## src/rtl/mod20_step_sequencer_if.sv

```systemverilog
// Command channel into the mod-20 step sequencer: valid/ready handshake
// carrying a step mode and a step count.
interface mod20_step_sequencer_if #(
  parameter int LEN_W = 8
);
  logic             cmd_valid;
  logic             cmd_ready;
  logic [1:0]       cmd_mode;
  logic [LEN_W-1:0] cmd_len;

  modport master (output cmd_valid, cmd_mode, cmd_len, input cmd_ready);
  modport slave  (input cmd_valid, cmd_mode, cmd_len, output cmd_ready);
endinterface

```

## src/rtl/mod20_step_sequencer.sv

```systemverilog
// Command-driven sequencer for the mod-20 counter: turns queued step commands
// into tick-paced one-cycle S1/S0 pulses and tracks the expected counter value.
//
// state | meaning
// IDLE  | no command loaded
// RUN   | active command issuing its steps
// FIN   | one-cycle completion (done), then next command or IDLE
module mod20_step_sequencer #(
  parameter int DIV   = 50,
  parameter int LEN_W = 8
) (
  input  logic                  clk_50M,
  input  logic                  reset,
  mod20_step_sequencer_if.slave cmd,
  output logic                  S0,
  output logic                  S1,
  output logic                  busy,
  output logic                  done,
  output logic [4:0]            pos
);

  localparam int              PW         = (DIV > 1) ? $clog2(DIV) : 1;
  localparam logic [PW-1:0]   PRESC_LAST = PW'(DIV - 1);
  localparam logic [1:0]      M_UP       = 2'd1;
  localparam logic [1:0]      M_DOWN     = 2'd2;
  localparam logic [1:0]      M_CLEAR    = 2'd3;

  typedef enum logic [1:0] {ST_IDLE, ST_RUN, ST_FIN} state_t;

  state_t           state, state_nxt;
  logic [PW-1:0]    presc;
  logic             tick;
  logic [1:0]       act_mode;
  logic [LEN_W-1:0] act_rem;
  logic             pend_valid;
  logic [1:0]       pend_mode;
  logic [LEN_W-1:0] pend_len;
  logic             pulse;
  logic [1:0]       s_q;
  logic [4:0]       pos_q;

  logic accept, load_slot, take_pend, take_cmd, push_pend, step;

  // CLEAR is a single step regardless of the requested length.
  function automatic logic [LEN_W-1:0] step_count(input logic [1:0] m, input logic [LEN_W-1:0] l);
    return (m == M_CLEAR) ? LEN_W'(1) : l;
  endfunction

  assign tick      = (presc == PRESC_LAST);
  assign accept    = cmd.cmd_valid & ~pend_valid;
  assign load_slot = (state != ST_RUN);
  assign take_pend = load_slot & pend_valid;
  assign take_cmd  = load_slot & ~pend_valid & accept;
  assign push_pend = accept & ~take_cmd;
  assign step      = (state == ST_RUN) & tick & (|act_rem);

  always_ff @(posedge clk_50M) begin
    if (reset) state <= ST_IDLE;
    else       state <= state_nxt;
  end

  always_comb begin
    state_nxt = state;
    case (state)
      ST_IDLE: if (pend_valid | accept) state_nxt = ST_RUN;
      ST_RUN:  if (~(|act_rem) & ~pulse) state_nxt = ST_FIN;
      ST_FIN:  state_nxt = (pend_valid | accept) ? ST_RUN : ST_IDLE;
      default: state_nxt = ST_IDLE;
    endcase
  end

  always_comb begin
    busy          = (state == ST_RUN);
    done          = (state == ST_FIN);
    cmd.cmd_ready = ~pend_valid;
    S0            = s_q[0];
    S1            = s_q[1];
    pos           = pos_q;
  end

  always_ff @(posedge clk_50M) begin
    if (reset) begin
      presc      <= '0;
      act_mode   <= 2'd0;
      act_rem    <= '0;
      pend_valid <= 1'b0;
      pend_mode  <= 2'd0;
      pend_len   <= '0;
      pulse      <= 1'b0;
      s_q        <= 2'b00;
      pos_q      <= 5'd0;
    end else begin
      presc <= tick ? '0 : presc + 1'b1;

      if (push_pend) begin
        pend_valid <= 1'b1;
        pend_mode  <= cmd.cmd_mode;
        pend_len   <= cmd.cmd_len;
      end else if (take_pend) begin
        pend_valid <= 1'b0;
      end

      if (take_pend) begin
        act_mode <= pend_mode;
        act_rem  <= step_count(pend_mode, pend_len);
      end else if (take_cmd) begin
        act_mode <= cmd.cmd_mode;
        act_rem  <= step_count(cmd.cmd_mode, cmd.cmd_len);
      end else if (step) begin
        act_rem <= act_rem - LEN_W'(1);
      end

      // HOLD steps still occupy a pulse slot but drive 00 on the pins.
      pulse <= step;
      s_q   <= step ? act_mode : 2'b00;

      if (pulse) begin
        case (act_mode)
          M_UP:    pos_q <= (pos_q == 5'd19) ? 5'd0 : pos_q + 5'd1;
          M_DOWN:  pos_q <= (pos_q == 5'd0) ? 5'd19 : pos_q - 5'd1;
          M_CLEAR: pos_q <= 5'd0;
          default: ;
        endcase
      end
    end
  end

endmodule

```

## src/flat_wrapper.sv

```systemverilog
// flat-port wrapper written by rule: the top's interface ports become plain ports
module mod20_step_sequencer_flat 
#(
  parameter int DIV   = 50,
  parameter int LEN_W = 8
)
  (clk_50M, reset, S0, S1, busy, done, pos, cmd_cmd_valid, cmd_cmd_mode, cmd_cmd_len, cmd_cmd_ready);
  mod20_step_sequencer_if #(.LEN_W(LEN_W)) cmd_i ();
  input  logic clk_50M;
  input  logic reset;
  output logic S0;
  output logic S1;
  output logic busy;
  output logic done;
  output logic [4:0] pos;
  input wire logic [$bits(cmd_i.cmd_valid)-1:0] cmd_cmd_valid;
  input wire logic [$bits(cmd_i.cmd_mode)-1:0] cmd_cmd_mode;
  input wire logic [$bits(cmd_i.cmd_len)-1:0] cmd_cmd_len;
  output wire logic [$bits(cmd_i.cmd_ready)-1:0] cmd_cmd_ready;
  assign cmd_i.cmd_valid = cmd_cmd_valid;
  assign cmd_i.cmd_mode = cmd_cmd_mode;
  assign cmd_i.cmd_len = cmd_cmd_len;
  assign cmd_cmd_ready = cmd_i.cmd_ready;
  mod20_step_sequencer #(.DIV(DIV), .LEN_W(LEN_W)) u_core (.clk_50M(clk_50M), .reset(reset), .cmd(cmd_i), .S0(S0), .S1(S1), .busy(busy), .done(done), .pos(pos));
endmodule
```

## config.mk

```make
export PLATFORM = ihp-sg13g2
export DESIGN_NAME = mod20_step_sequencer_flat
export DESIGN_NICKNAME = d
export VERILOG_FILES = /design/src/rtl/mod20_step_sequencer_if.sv /design/src/rtl/mod20_step_sequencer.sv /design/src/flat_wrapper.sv
export SDC_FILE = /design/constraint.sdc
export NUM_CORES = 1
export LEC_CHECK = 0
export CAP_MARGIN = 10
export CORE_ASPECT_RATIO = 1.1
export CORE_MARGIN = 20
export CORE_UTILIZATION = 55
export CTS_BUF_LIST = sg13g2_buf_4
export DETAILED_ROUTE_END_ITERATION = 10
export DONT_BUFFER_PORTS = 1
export HOLD_SLACK_MARGIN = 0.1
export PLACE_DENSITY = 0.73
export REMOVE_ABC_BUFFERS = 1
export SYNTH_ARGS = -nofsm -noshare
export SYNTH_HDL_FRONTEND = slang
export SYNTH_SLANG_ARGS = --single-unit
```

## constraint.sdc

```tcl
create_clock -name clk_50M -period 3.4 [get_ports clk_50M]
set_input_delay 0.51 -clock clk_50M [delete_from_list [all_inputs] [get_ports clk_50M]]
set_output_delay 0.51 -clock clk_50M [all_outputs]
set_load 0.005 [all_outputs]
```

==> impl_metrics.prom, run 1 <==
# TYPE chip_impl_metric gauge
chip_impl_metric{name="multi_input_comb_area",unit="um2"} 1750
chip_impl_metric{name="cts-htree-levels",unit=""} 3
chip_impl_metric{name="area_of_the_mapped_netlist",unit="um2"} 3710
chip_impl_metric{name="power.clock.fraction",unit="%"} 20.7
chip_impl_info{name="synthMostInstantiatedCell",value="sg13g2_nand2_1"} 1
chip_impl_metric{name="cts_hold_repair.buffers",unit=""} 0
chip_impl_info{name="start_kind",value="flop"} 1
chip_impl_metric{name="max-vdd-ir-drop",unit="mV"} 5.24
chip_impl_metric{name="synth.yosys.warnings",unit=""} 1
chip_impl_metric{name="final-setup-viol-count",unit=""} 0
chip_impl_metric{name="nWellTaps",unit=""} 0
chip_impl_metric{name="coreArea",unit="um2"} 6470
chip_impl_metric{name="cts-root-to-sink-buffers",unit=""} 2
chip_impl_metric{name="power.switching_fraction",unit="%"} 18.7
chip_impl_metric{name="timing.final.max_slew_violations",unit=""} 0
chip_impl_info{name="worst_setup_path_end_kind",value="flop"} 1
chip_impl_info{name="critPathTopFamily",value="compound AO/OA/AOI/OAI gates"} 1
chip_impl_info{name="synth_comb_area_leader",value="simple AND/OR/NAND/NOR gates"} 1
chip_impl_metric{name="antennaDiodeCount",unit=""} 0
chip_impl_metric{name="ff_latch_area",unit="um2"} 1810
chip_impl_metric{name="die_height",unit="um"} 126
chip_impl_metric{name="power_per_cell_area",unit="nW/um2"} 229
chip_impl_metric{name="drt-pass1-iter-count",unit=""} 4
chip_impl_metric{name="syn-mean-instance-area",unit="um2"} 15.3
chip_impl_metric{name="nNetsFinal",unit=""} 301
chip_impl_info{name="hp-class",value="flop to flop"} 1
chip_impl_metric{name="leakage",unit="nW"} 160
chip_impl_metric{name="synth.distinct_cells",unit=""} 31
chip_impl_metric{name="drt-initial-drc-count",unit=""} 61
chip_impl_metric{name="clk_pin_slew",unit="ns"} 0.04
chip_impl_info{name="grt_setup_unrepaired",value="false"} 1
chip_impl_metric{name="synth_compound_area_share",unit="%"} 15.7
chip_impl_metric{name="dpl.hpwl",unit="um"} 4580
chip_impl_info{name="synth_top_area_cell",value="sg13g2_dfrbpq_1"} 1
chip_impl_metric{name="fp.dieW",unit="um"} 118
chip_impl_info{name="clock_tree_from_tritoncts",value="done"} 1
chip_impl_metric{name="route.detailed.vias_per_inst",unit=""} 5.90
chip_impl_metric{name="worst_slew_pin_slew",unit="ns"} 0.253
chip_impl_metric{name="grt_pass1_vias",unit=""} 1692
chip_impl_metric{name="critPathMaxFanout",unit=""} 8
chip_impl_metric{name="routedWlPerCell",unit="um"} 20.7
chip_impl_info{name="min-delay-start",value="u_core.presc[0]"} 1
chip_impl_metric{name="insertion_delay",unit="ns"} 0.22
chip_impl_metric{name="routed-via-count",unit=""} 1706
chip_impl_info{name="postSynth.topFlopCell",value="sg13g2_dfrbpq_1"} 1
chip_impl_info{name="worstReg2RegStart",value="u_core.state[1]"} 1
chip_impl_metric{name="slew-limit-headroom",unit="%"} 89.9
chip_impl_metric{name="gp_congestion",unit=""} 0.497
chip_impl_metric{name="synth_seq_area_share",unit="%"} 48.8
chip_impl_metric{name="rows",unit=""} 22
chip_impl_info{name="worstSetupStartpoint",value="u_core.state[1]"} 1
chip_impl_metric{name="p_switching",unit="mW"} 0.175
chip_impl_metric{name="pins_over_their_fanout_limit",unit=""} 0
chip_impl_metric{name="totalNegativeSetupSlack",unit="ns"} 0
chip_impl_metric{name="metal3_length",unit="um"} 2570
chip_impl_metric{name="max_freq",unit="MHz"} 798
chip_impl_metric{name="critPathMaxStageDelay",unit="ns"} 0.26
chip_impl_metric{name="grt_max_degree",unit=""} 35
chip_impl_metric{name="skew",unit="ns"} 0.00337
chip_impl_metric{name="synth.mux.area_fraction",unit="%"} 1.96
chip_impl_metric{name="global_route_wire_length_before_repair",unit="um"} 10000
chip_impl_info{name="synth_top_cells_by_count",value="41 x sg13g2_nand2_1, 37 x sg13g2_dfrbpq_1, 24 x sg13g2_a21oi_1, 16 x sg13g2_nor2_1, 14 x sg13g2_inv_1"} 1
chip_impl_metric{name="cts-buffers-inserted",unit=""} 9
chip_impl_metric{name="synth_top_area_share",unit="%"} 48.8
chip_impl_info{name="cts_root_buffer",value="sg13g2_buf_4"} 1
chip_impl_metric{name="p_comb_share",unit="%"} 11.1
chip_impl_metric{name="track_usage",unit="%"} 6.03
chip_impl_metric{name="numClockSinks",unit=""} 37
chip_impl_metric{name="synth-seq-cells",unit=""} 37
chip_impl_info{name="crit_slowest_cell",value="sg13g2_nor3_2"} 1
chip_impl_metric{name="dieArea",unit="um2"} 14900
chip_impl_metric{name="timing.critical_path.arrival",unit="ns"} 1.34
chip_impl_metric{name="synth_xor_area_share",unit="%"} 2.35
chip_impl_metric{name="syn_inst",unit=""} 243
chip_impl_metric{name="initial_util",unit="%"} 57.4
chip_impl_info{name="post_synth_main_area_contributors",value="sg13g2_dfrbpq_1 49%, sg13g2_nand2_1 8.0%, sg13g2_a21oi_1 5.9%"} 1
chip_impl_info{name="worstPathCellList",value="nand2b_1 > inv_1 > nor3_2 > a22oi_1 > a21o_1 > a221oi_1"} 1
chip_impl_metric{name="ctsResizeCount",unit=""} 0
chip_impl_metric{name="sequentialPowerShare",unit="%"} 68.2
chip_impl_metric{name="internal_power",unit="mW"} 0.763
chip_impl_metric{name="filler_cell_count",unit=""} 349
chip_impl_metric{name="numPortBuffers",unit=""} 0
chip_impl_metric{name="synthSimpleGateAreaFrac",unit="%"} 27.1
chip_impl_metric{name="drt.antenna.violating_nets",unit=""} 0
chip_impl_metric{name="grt_overflow_total",unit=""} 0
chip_impl_metric{name="timing.critical_path.required",unit="ns"} 3.49
chip_impl_metric{name="drive_above_1_share",unit="%"} 4.15
chip_impl_metric{name="critical_path.n_buffers_inverters",unit=""} 1
chip_impl_metric{name="ioPinCount",unit=""} 23
chip_impl_info{name="timing.setup.critical_path_class",value="flop to flop"} 1
chip_impl_metric{name="area_delta_synth_final",unit="%"} 10.4
chip_impl_metric{name="power.total",unit="mW"} 0.938
chip_impl_metric{name="cts_post_setup_buffers_inserted",unit=""} 0
chip_impl_metric{name="wirelength",unit="um"} 5990
chip_impl_info{name="status",value="completed"} 1
chip_impl_metric{name="period_share",unit="%"} 36.9
chip_impl_metric{name="metal2Wirelength",unit="um"} 3120
chip_impl_metric{name="hold_violations",unit=""} 0
chip_impl_metric{name="timing.max_cap.violations",unit=""} 0
chip_impl_metric{name="routed-wl-metal4",unit="um"} 300
chip_impl_metric{name="initial_antenna_violation_count",unit=""} 0
chip_impl_metric{name="drt_drc_violations_left",unit=""} 0
chip_impl_metric{name="final_period_minus_worst_setup_slack",unit="ns"} 1.25
-- cell usage in the layout, fill, tap and decap left out, types with 9 or more instances in the layout --
master,count
sg13g2_a21oi_1,24
sg13g2_a22oi_1,11
sg13g2_buf_4,9
sg13g2_dfrbpq_1,37
sg13g2_inv_1,17
sg13g2_nand2_1,41
sg13g2_nand3_1,11
sg13g2_nor2_1,16
sg13g2_nor3_1,10
sg13g2_o21ai_1,11
sg13g2_tiehi,37
-- state kept, by name, indices dropped and copies added (netlist names) --
| signal | count |
|---|---|
| u_core.pend_valid | 1 |
| u_core.act_mode | 2 |
| u_core.act_rem | 8 |
| u_core.s_q | 2 |
| u_core.pend_mode | 2 |
| u_core.presc | 6 |
| u_core.pulse | 1 |
| u_core.pend_len | 8 |
| u_core.state | 2 |
| u_core.pos | 5 |
-- stage by stage --
step	hold slack, ns	std cells	area, um2	util [%]	setup WS [ns]
finish	0.291	289	4100	63.4	2.15
floorplan	0.264	271	3910	-	2.08
detailed placement	0.283	277	3950	61.1	1.98
global route	0.303	289	4100	63.4	2.03
global placement	0.281	277	3950	61.1	2.02
CTS	0.294	289	4100	63.4	2.13
-- final cells by class --
cell class | instances | area share, %
tie | 37 | 6.55
multi-input combinational | 183 | 42.7
clock inverter | 3 | 0.398
inverter | 14 | 1.86
sequential | 37 | 44.2
clock buffer | 9 | 3.19
timing repair buffer | 6 | 1.06
-- power groups by stage --
stage                     Combinational (mW)  Clock, mW  Sequential (mW)
after floorplan                       0.0816          0            0.643
after global placement                 0.101          0            0.647
after detailed placement               0.103          0            0.647
after CTS                              0.104      0.205            0.640
after global routing                   0.119      0.217            0.642
final                                  0.104      0.195            0.640
-- kinds of logic (layout without fill, tap and decap cells) --
kind of cell | count (synthesis) | count (layout)
AND/OR/NAND/NOR | 116 | 116
AO/OA/AOI/OAI | 57 | 57
multiplexers | 4 | 4
flip-flops | 37 | 37
other | 1 | 37
buffers and inverters | 22 | 32
XOR/XNOR | 6 | 6
-- per-layer routing --
metal	GRT usage, %	part of all wire [%]
Metal5	0	0
Metal4	0.161	5.0
Metal3	9.04	43
Metal2	15.9	52
-- worst register-to-register path, delay by kind of cell (launching register included) --
family,cells,stage delay (ns)
AOI/OAI and AO/OA,3,0.43
buffers and inverters,1,0.15
DFF,1,0.18
and+or+nand+nor,2,0.36
-- path summary, 6_finish.rpt --
| kind | cells past startpoint | end | slack (ns) |
|---|---|---|---|
| max | 6 | u_core.act_rem[2] | 2.15 |
| min | 1 | u_core.presc[0] | 0.29 |
| max reg2reg | 6 | u_core.act_rem[2] | 2.15 |
| min reg2reg | 1 | u_core.presc[0] | 0.29 |
Note: power is estimated with default switching activity, not from simulation.
==> run 2: changes to the inputs <==
- PLACE_DENSITY: 0.73 -> 0.76
- clock period: 3.4 -> 1.1 ns (I/O delays scaled with it)
==> run 2 against run 1 <==
  * The run now ends with negative hold slack unresolved
  * Via count rose by 8.6%
  * Critical path depth stayed put
  * Total power increased to 3.2 times the previous value
  * Register-to-register slack worse by 2.1 ns
  * Global-route usage up 0.35 points
  * Clock-buffer cell count unchanged
  * Largest cell class unchanged
==> impl_metrics.prom, run 2 (synthesis gave the netlist of run 1 again) <==
# TYPE chip_impl_metric gauge
chip_impl_metric{name="leakage",unit="nW"} 142
chip_impl_metric{name="numClockSinks",unit=""} 37
chip_impl_metric{name="internal_power",unit="mW"} 2.41
chip_impl_info{name="cts_root_buffer",value="sg13g2_buf_4"} 1
chip_impl_metric{name="initial_util",unit="%"} 57.4
chip_impl_info{name="status",value="complete, but fails checks"} 1
chip_impl_metric{name="critPathMaxFanout",unit=""} 7
chip_impl_metric{name="routedWlPerCell",unit="um"} 20.4
chip_impl_metric{name="pins_over_their_fanout_limit",unit=""} 0
chip_impl_metric{name="routed-via-count",unit=""} 1852
chip_impl_info{name="final_common_cell",value="sg13g2_nand2_1"} 1
chip_impl_info{name="reg.largest.list",value="u_core.act_rem: 8 flops, u_core.pend_len: 8 flops, u_core.presc: 6 flops"} 1
chip_impl_info{name="worstReg2RegStart",value="u_core.state[1]"} 1
chip_impl_metric{name="placed_cells_incl_taps",unit=""} 300
chip_impl_info{name="worst_setup_path_end_kind",value="flop"} 1
chip_impl_info{name="regToRegEndpoint",value="u_core.act_rem[0]"} 1
chip_impl_metric{name="worst_hold_depth",unit=""} 1
chip_impl_metric{name="non_filler_cells_in_the_finished_layout",unit=""} 318
chip_impl_metric{name="max_freq",unit="MHz"} 941
chip_impl_metric{name="grt_max_degree",unit=""} 35
chip_impl_metric{name="r2r_setup_slack",unit="ns"} 0.04
chip_impl_metric{name="cts-htree-levels",unit=""} 3
chip_impl_metric{name="drt_drc_violations_left",unit=""} 0
chip_impl_info{name="timing.setup.critical_path_class",value="flop to flop"} 1
chip_impl_info{name="min-delay-start",value="reset"} 1
chip_impl_metric{name="drt.antenna.violating_nets",unit=""} 0
chip_impl_metric{name="numPortBuffers",unit=""} 0
chip_impl_metric{name="final_period_minus_worst_setup_slack",unit="ns"} 1.06
chip_impl_metric{name="final-setup-viol-count",unit=""} 0
chip_impl_info{name="hold_end",value="u_core.pend_len[1]"} 1
chip_impl_metric{name="skew",unit="ns"} 0.00412
chip_impl_metric{name="sequentialPowerShare",unit="%"} 65.7
chip_impl_metric{name="gp_congestion",unit=""} 0.484
chip_impl_metric{name="drt-initial-drc-count",unit=""} 72
chip_impl_metric{name="p_switching",unit="mW"} 0.584
chip_impl_info{name="grt_setup_unrepaired",value="true"} 1
chip_impl_metric{name="fp.dieW",unit="um"} 118
chip_impl_info{name="violations_in_the_final_reports",value="negative hold slack"} 1
chip_impl_metric{name="metal2Wirelength",unit="um"} 3600
chip_impl_info{name="start_kind",value="flop"} 1
chip_impl_metric{name="coreArea",unit="um2"} 6470
chip_impl_metric{name="power_per_cell_area",unit="nW/um2"} 681
chip_impl_metric{name="cts-root-to-sink-buffers",unit=""} 2
chip_impl_metric{name="rr_worst_depth",unit=""} 6
chip_impl_metric{name="route.detailed.vias_per_inst",unit=""} 5.82
chip_impl_metric{name="nWellTaps",unit=""} 0
chip_impl_metric{name="die_height",unit="um"} 126
chip_impl_metric{name="slew-limit-headroom",unit="%"} 89.2
chip_impl_metric{name="ioPinCount",unit=""} 23
chip_impl_metric{name="metal3_length",unit="um"} 2630
chip_impl_info{name="clock_tree_from_tritoncts",value="done"} 1
chip_impl_metric{name="antennaDiodeCount",unit=""} 0
chip_impl_metric{name="finalHoldWorstSlack",unit="ns"} -0.00354
chip_impl_metric{name="dieArea",unit="um2"} 14900
chip_impl_metric{name="timing.final.max_slew_violations",unit=""} 0
chip_impl_metric{name="drive_above_1_share",unit="%"} 9.43
chip_impl_metric{name="routed-wl-metal4",unit="um"} 230
chip_impl_metric{name="grt_pass1_vias",unit=""} 1871
chip_impl_metric{name="clk_pin_slew",unit="ns"} 0.04
chip_impl_metric{name="global_route_wire_length_before_repair",unit="um"} 10800
chip_impl_info{name="hp-class",value="primary input to flop"} 1
chip_impl_metric{name="insertion_delay",unit="ns"} 0.22
chip_impl_metric{name="initial_antenna_violation_count",unit=""} 0
chip_impl_metric{name="area_delta_synth_final",unit="%"} 18.4
chip_impl_metric{name="power.clock.fraction",unit="%"} 20.5
chip_impl_metric{name="wirelength",unit="um"} 6480
chip_impl_metric{name="period_share",unit="%"} 96.6
chip_impl_metric{name="timing.critical_path.required",unit="ns"} 1.20
chip_impl_info{name="layout.cells.most_common_list",value="40 x sg13g2_nand2_1, 37 x sg13g2_dfrbpq_1, 37 x sg13g2_tiehi"} 1
chip_impl_metric{name="cts_hold_repair.buffers",unit=""} 3
chip_impl_metric{name="timing.max_cap.violations",unit=""} 0
chip_impl_metric{name="worst_slew_pin_slew",unit="ns"} 0.271
chip_impl_metric{name="track_usage",unit="%"} 6.39
chip_impl_metric{name="drt-pass1-iter-count",unit=""} 4
chip_impl_metric{name="p_comb_share",unit="%"} 13.8
chip_impl_metric{name="dpl.hpwl",unit="um"} 4980
chip_impl_metric{name="max-vdd-ir-drop",unit="mV"} 5.75
chip_impl_metric{name="timing.critical_path.arrival",unit="ns"} 1.16
chip_impl_metric{name="nNetsFinal",unit=""} 330
chip_impl_metric{name="cts-buffers-inserted",unit=""} 9
chip_impl_metric{name="power.switching_fraction",unit="%"} 19.5
chip_impl_metric{name="hold_violations",unit=""} 5
chip_impl_metric{name="rows",unit=""} 22
chip_impl_metric{name="grt_overflow_total",unit=""} 0
==> run 2: worst max-delay path by stage <==
stage / from / to / slack, ns / cells past startpoint
final: u_core.state[1] / u_core.act_rem[0] / 0.04 / 6
after global routing: u_core.state[1] / u_core.act_rem[2] / -0.05 / 6
after CTS: u_core.state[1] / u_core.pend_len[4] / -0.0007 / 7
after detailed placement: u_core.state[1] / u_core.act_rem[3] / -0.008 / 6
after global placement: u_core.state[1] / u_core.act_rem[3] / 0.02 / 6
after floorplan: u_core.state[1] / u_core.act_rem[2] / -0.15 / 5
==> run 2: per-stage QoR <==
stage | setup TNS [ns] | utilization, % | worst slack [ns] | total power, mW | instance area [um2]
finish | 0 | 68.0 | 0.0372 | 2.99 | 4390
global route | -0.207 | 68.0 | -0.0497 | 3.12 | 4390
CTS | -0.00123 | 67.7 | -0.000742 | 3.00 | 4380
detailed placement | -0.0212 | 64.0 | -0.00790 | 2.36 | 4140
global placement | 0 | 64.0 | 0.0208 | 2.35 | 4140
floorplan | -0.480 | - | -0.154 | 2.24 | 3910
==> run 2: what timing repair did <==
item | CTS | global route
setup buffers | 4 | 0
gates resized for setup | 2 | 13
endpoints found under the setup margin | 6 | 22
pin swaps | 3 | 9
cloned | 0 | 0
hold endpoints to repair | 35 | 33
==> run 2: critical path, stage by stage (launching register included) <==
cell	delay, ns
sg13g2_dfrbpq_1	0.18
sg13g2_nand2b_2	0.13
sg13g2_nor4_2	0.21
sg13g2_buf_2	0.16
sg13g2_and3_1	0.14
sg13g2_o21ai_1	0.06
sg13g2_a21oi_1	0.07
==> run 2: power by group through the flow <==
stage | Combinational (mW) | Clock, mW | Sequential, mW
floorplan | 0.252 | 0 | 1.99
global placement | 0.366 | 0 | 1.98
detailed placement | 0.375 | 0 | 1.99
CTS | 0.395 | 0.638 | 1.97
global route | 0.459 | 0.689 | 1.97
finish | 0.413 | 0.613 | 1.97
==> run 2: metal layers <==
layer	global-route usage, %	part of all wire (%)
Metal5	0	0.32
Metal4	0	3.6
Metal3	9.11	41
Metal2	17.6	55
==> run 2: layout make-up <==
class	count	area [um2]
clock buffer	9	131
clock inverter	3	16.3
fill	353	2070
inverter	14	78.0
multi-input combinational	183	1790
sequential	37	1810
tie	37	269
timing repair buffer	35	303
==> run 3: changes to the inputs <==
- CAP_MARGIN: 10 -> 20
- HOLD_SLACK_MARGIN: 0.1 -> 0.03
==> run 3 against run 2 <==
  * The flow still finishes with violations (negative hold slack)
  * Sequential power about the same
  * Largest cell class unchanged
  * Register-to-register slack about the same
  * Sequential cell count stayed put
  * Combinational power is essentially flat
  * Routed wire length rose by 0.31%
  * Sequential share of layout area unchanged
  * Largest power group unchanged
  * Worst hold slack lost 0.0016 ns
  * Clock-buffer cell count did not move
  * Fmax is essentially flat
  * Clock power is essentially flat
  * Non-clock buffer count stayed put
==> impl_metrics.prom, run 3 (synthesis gave the netlist of run 1 again) <==
# TYPE chip_impl_metric gauge
chip_impl_metric{name="max_freq",unit="MHz"} 940
chip_impl_metric{name="coreArea",unit="um2"} 6470
chip_impl_info{name="violations_in_the_final_reports",value="negative hold slack"} 1
chip_impl_info{name="final_common_cell",value="sg13g2_nand2_1"} 1
chip_impl_metric{name="insertion_delay",unit="ns"} 0.22
chip_impl_metric{name="gp_congestion",unit=""} 0.484
chip_impl_info{name="worst_setup_path_end_kind",value="flop"} 1
chip_impl_metric{name="clk_pin_slew",unit="ns"} 0.04
chip_impl_metric{name="timing.max_cap.violations",unit=""} 0
chip_impl_metric{name="drt-pass1-iter-count",unit=""} 4
chip_impl_metric{name="finalHoldWorstSlack",unit="ns"} -0.00517
chip_impl_metric{name="period_share",unit="%"} 96.7
chip_impl_metric{name="totalNegativeSetupSlack",unit="ns"} 0
chip_impl_metric{name="nNetsFinal",unit=""} 330
chip_impl_metric{name="leakage",unit="nW"} 142
chip_impl_metric{name="initial_util",unit="%"} 57.4
chip_impl_info{name="clock_tree_from_tritoncts",value="done"} 1
chip_impl_metric{name="metal3_length",unit="um"} 2630
chip_impl_metric{name="skew",unit="ns"} 0.00415
chip_impl_info{name="worstPathCellList",value="nand2b_2 > nor4_2 > buf_2 > and3_1 > o21ai_1 > a21oi_1"} 1
chip_impl_metric{name="pins_over_their_fanout_limit",unit=""} 0
chip_impl_metric{name="finalWorstSetupSlack",unit="ns"} 0.0363
chip_impl_metric{name="critPathMaxStageDelay",unit="ns"} 0.21
chip_impl_metric{name="initial_antenna_violation_count",unit=""} 0
chip_impl_metric{name="multi_input_comb_area",unit="um2"} 1790
chip_impl_info{name="reg.largest.list",value="u_core.act_rem: 8 flops, u_core.pend_len: 8 flops, u_core.presc: 6 flops"} 1
chip_impl_metric{name="hold_violations",unit=""} 12
chip_impl_info{name="critPathTopFamily",value="simple AND/OR/NAND/NOR gates"} 1
chip_impl_metric{name="route.detailed.vias_per_inst",unit=""} 5.83
chip_impl_metric{name="cts-root-to-sink-buffers",unit=""} 2
chip_impl_metric{name="final_cell_area",unit="um2"} 4390
chip_impl_metric{name="rows",unit=""} 22
chip_impl_metric{name="metal2Wirelength",unit="um"} 3610
chip_impl_metric{name="cell_area_reported_after_detailed_placement",unit="um2"} 4140
chip_impl_metric{name="numClockSinks",unit=""} 37
chip_impl_metric{name="drt.antenna.violating_nets",unit=""} 0
chip_impl_metric{name="wirelength",unit="um"} 6500
chip_impl_metric{name="critPathMaxFanout",unit=""} 7
chip_impl_metric{name="area_delta_synth_final",unit="%"} 18.4
chip_impl_info{name="status",value="complete, but fails checks"} 1
chip_impl_metric{name="dpl.hpwl",unit="um"} 4980
chip_impl_metric{name="routedWlPerCell",unit="um"} 20.4
chip_impl_metric{name="final_period_minus_worst_setup_slack",unit="ns"} 1.06
chip_impl_metric{name="numPortBuffers",unit=""} 0
chip_impl_metric{name="grt_overflow_total",unit=""} 0
chip_impl_metric{name="drt-initial-drc-count",unit=""} 69
chip_impl_metric{name="ff_latch_area",unit="um2"} 1810
chip_impl_metric{name="fp.dieW",unit="um"} 118
chip_impl_metric{name="placed_cells_incl_taps",unit=""} 300
chip_impl_info{name="hp-class",value="primary input to flop"} 1
chip_impl_info{name="crit_slowest_cell",value="sg13g2_nor4_2"} 1
chip_impl_metric{name="worst_slew_pin_slew",unit="ns"} 0.272
chip_impl_metric{name="critical_path.n_buffers_inverters",unit=""} 1
chip_impl_metric{name="final_util",unit="%"} 68.0
chip_impl_metric{name="grt_pass1_vias",unit=""} 1871
chip_impl_metric{name="filler_cell_count",unit=""} 353
chip_impl_metric{name="drive_above_1_share",unit="%"} 9.43
chip_impl_metric{name="timing.critical_path.required",unit="ns"} 1.20
chip_impl_metric{name="die_height",unit="um"} 126
chip_impl_metric{name="timing.critical_path.arrival",unit="ns"} 1.17
chip_impl_metric{name="global_route_wire_length_before_repair",unit="um"} 10800
chip_impl_info{name="layout.cells.most_common_list",value="40 x sg13g2_nand2_1, 37 x sg13g2_dfrbpq_1, 37 x sg13g2_tiehi"} 1
chip_impl_metric{name="final-setup-viol-count",unit=""} 0
chip_impl_metric{name="grt_max_degree",unit=""} 35
chip_impl_metric{name="routed-via-count",unit=""} 1855
chip_impl_metric{name="ioPinCount",unit=""} 23
chip_impl_metric{name="track_usage",unit="%"} 6.39
chip_impl_metric{name="worst_setup_slack_before_clock_tree_synthesis",unit="ns"} -0.00790
chip_impl_metric{name="drt_drc_violations_left",unit=""} 0
chip_impl_metric{name="max-vdd-ir-drop",unit="mV"} 5.75
chip_impl_metric{name="slew-limit-headroom",unit="%"} 89.1
chip_impl_info{name="start_kind",value="flop"} 1
chip_impl_metric{name="routed-wl-metal4",unit="um"} 237
chip_impl_metric{name="power.total",unit="mW"} 2.99
chip_impl_metric{name="dieArea",unit="um2"} 14900
chip_impl_metric{name="cts_hold_repair.buffers",unit=""} 3
chip_impl_info{name="timing.setup.critical_path_class",value="flop to flop"} 1
chip_impl_metric{name="timing.final.max_slew_violations",unit=""} 0
chip_impl_metric{name="nWellTaps",unit=""} 0
chip_impl_metric{name="non_filler_cells_in_the_finished_layout",unit=""} 318
chip_impl_info{name="grt_setup_unrepaired",value="true"} 1
chip_impl_metric{name="antennaDiodeCount",unit=""} 0
chip_impl_metric{name="cts-htree-levels",unit=""} 3
chip_impl_metric{name="cts-buffers-inserted",unit=""} 9
chip_impl_info{name="cts_root_buffer",value="sg13g2_buf_4"} 1
chip_impl_metric{name="power_per_cell_area",unit="nW/um2"} 681
[run 3: cell counts in the layout (fill, tap and decap cells not counted)]
No cell type changed its count.
[run 3: path summary, 6_finish.rpt]
check	start	endpoint	slack (ns)	depth (start not counted)
max	u_core.state[1]	u_core.act_rem[0]	0.04	6
min	reset	u_core.pend_len[1]	-0.005	1
max reg2reg	u_core.state[1]	u_core.act_rem[0]	0.04	6
min reg2reg	u_core.pend_len[0]	u_core.pend_len[0]	0.29	2
[run 3: power breakdown]
part	internal (mW)	total [mW]	switching, mW
Clock	0.308	0.614	0.306
Sequential	1.93	1.97	0.0405
Combinational	0.174	0.413	0.239
[run 3: cell type report]
type                            instances  share of cell area, %
Clock buffer                            9                   2.97
Clock inverter                          3                  0.372
Inverter                               14                   1.78
Multi-Input combinational cell        183                   40.6
Sequential cell                        37                   41.2
Tie cell                               37                   6.11
Timing Repair Buffer                   35                   6.90
[run 3: routing by layer]
metal	part of all wire [%]	GRT usage (%)
Metal2	55	17.6
Metal3	41	9.11
Metal4	3.6	0
Metal5	0.34	0
[run 3: timing repair]
action / CTS / global route
endpoints found under the hold margin: 32 / 30
resized for setup: 2 / 13
setup buffers: 4 / 0
setup endpoints to repair: 6 / 22
cloned: 0 / 0
pin swaps: 3 / 9
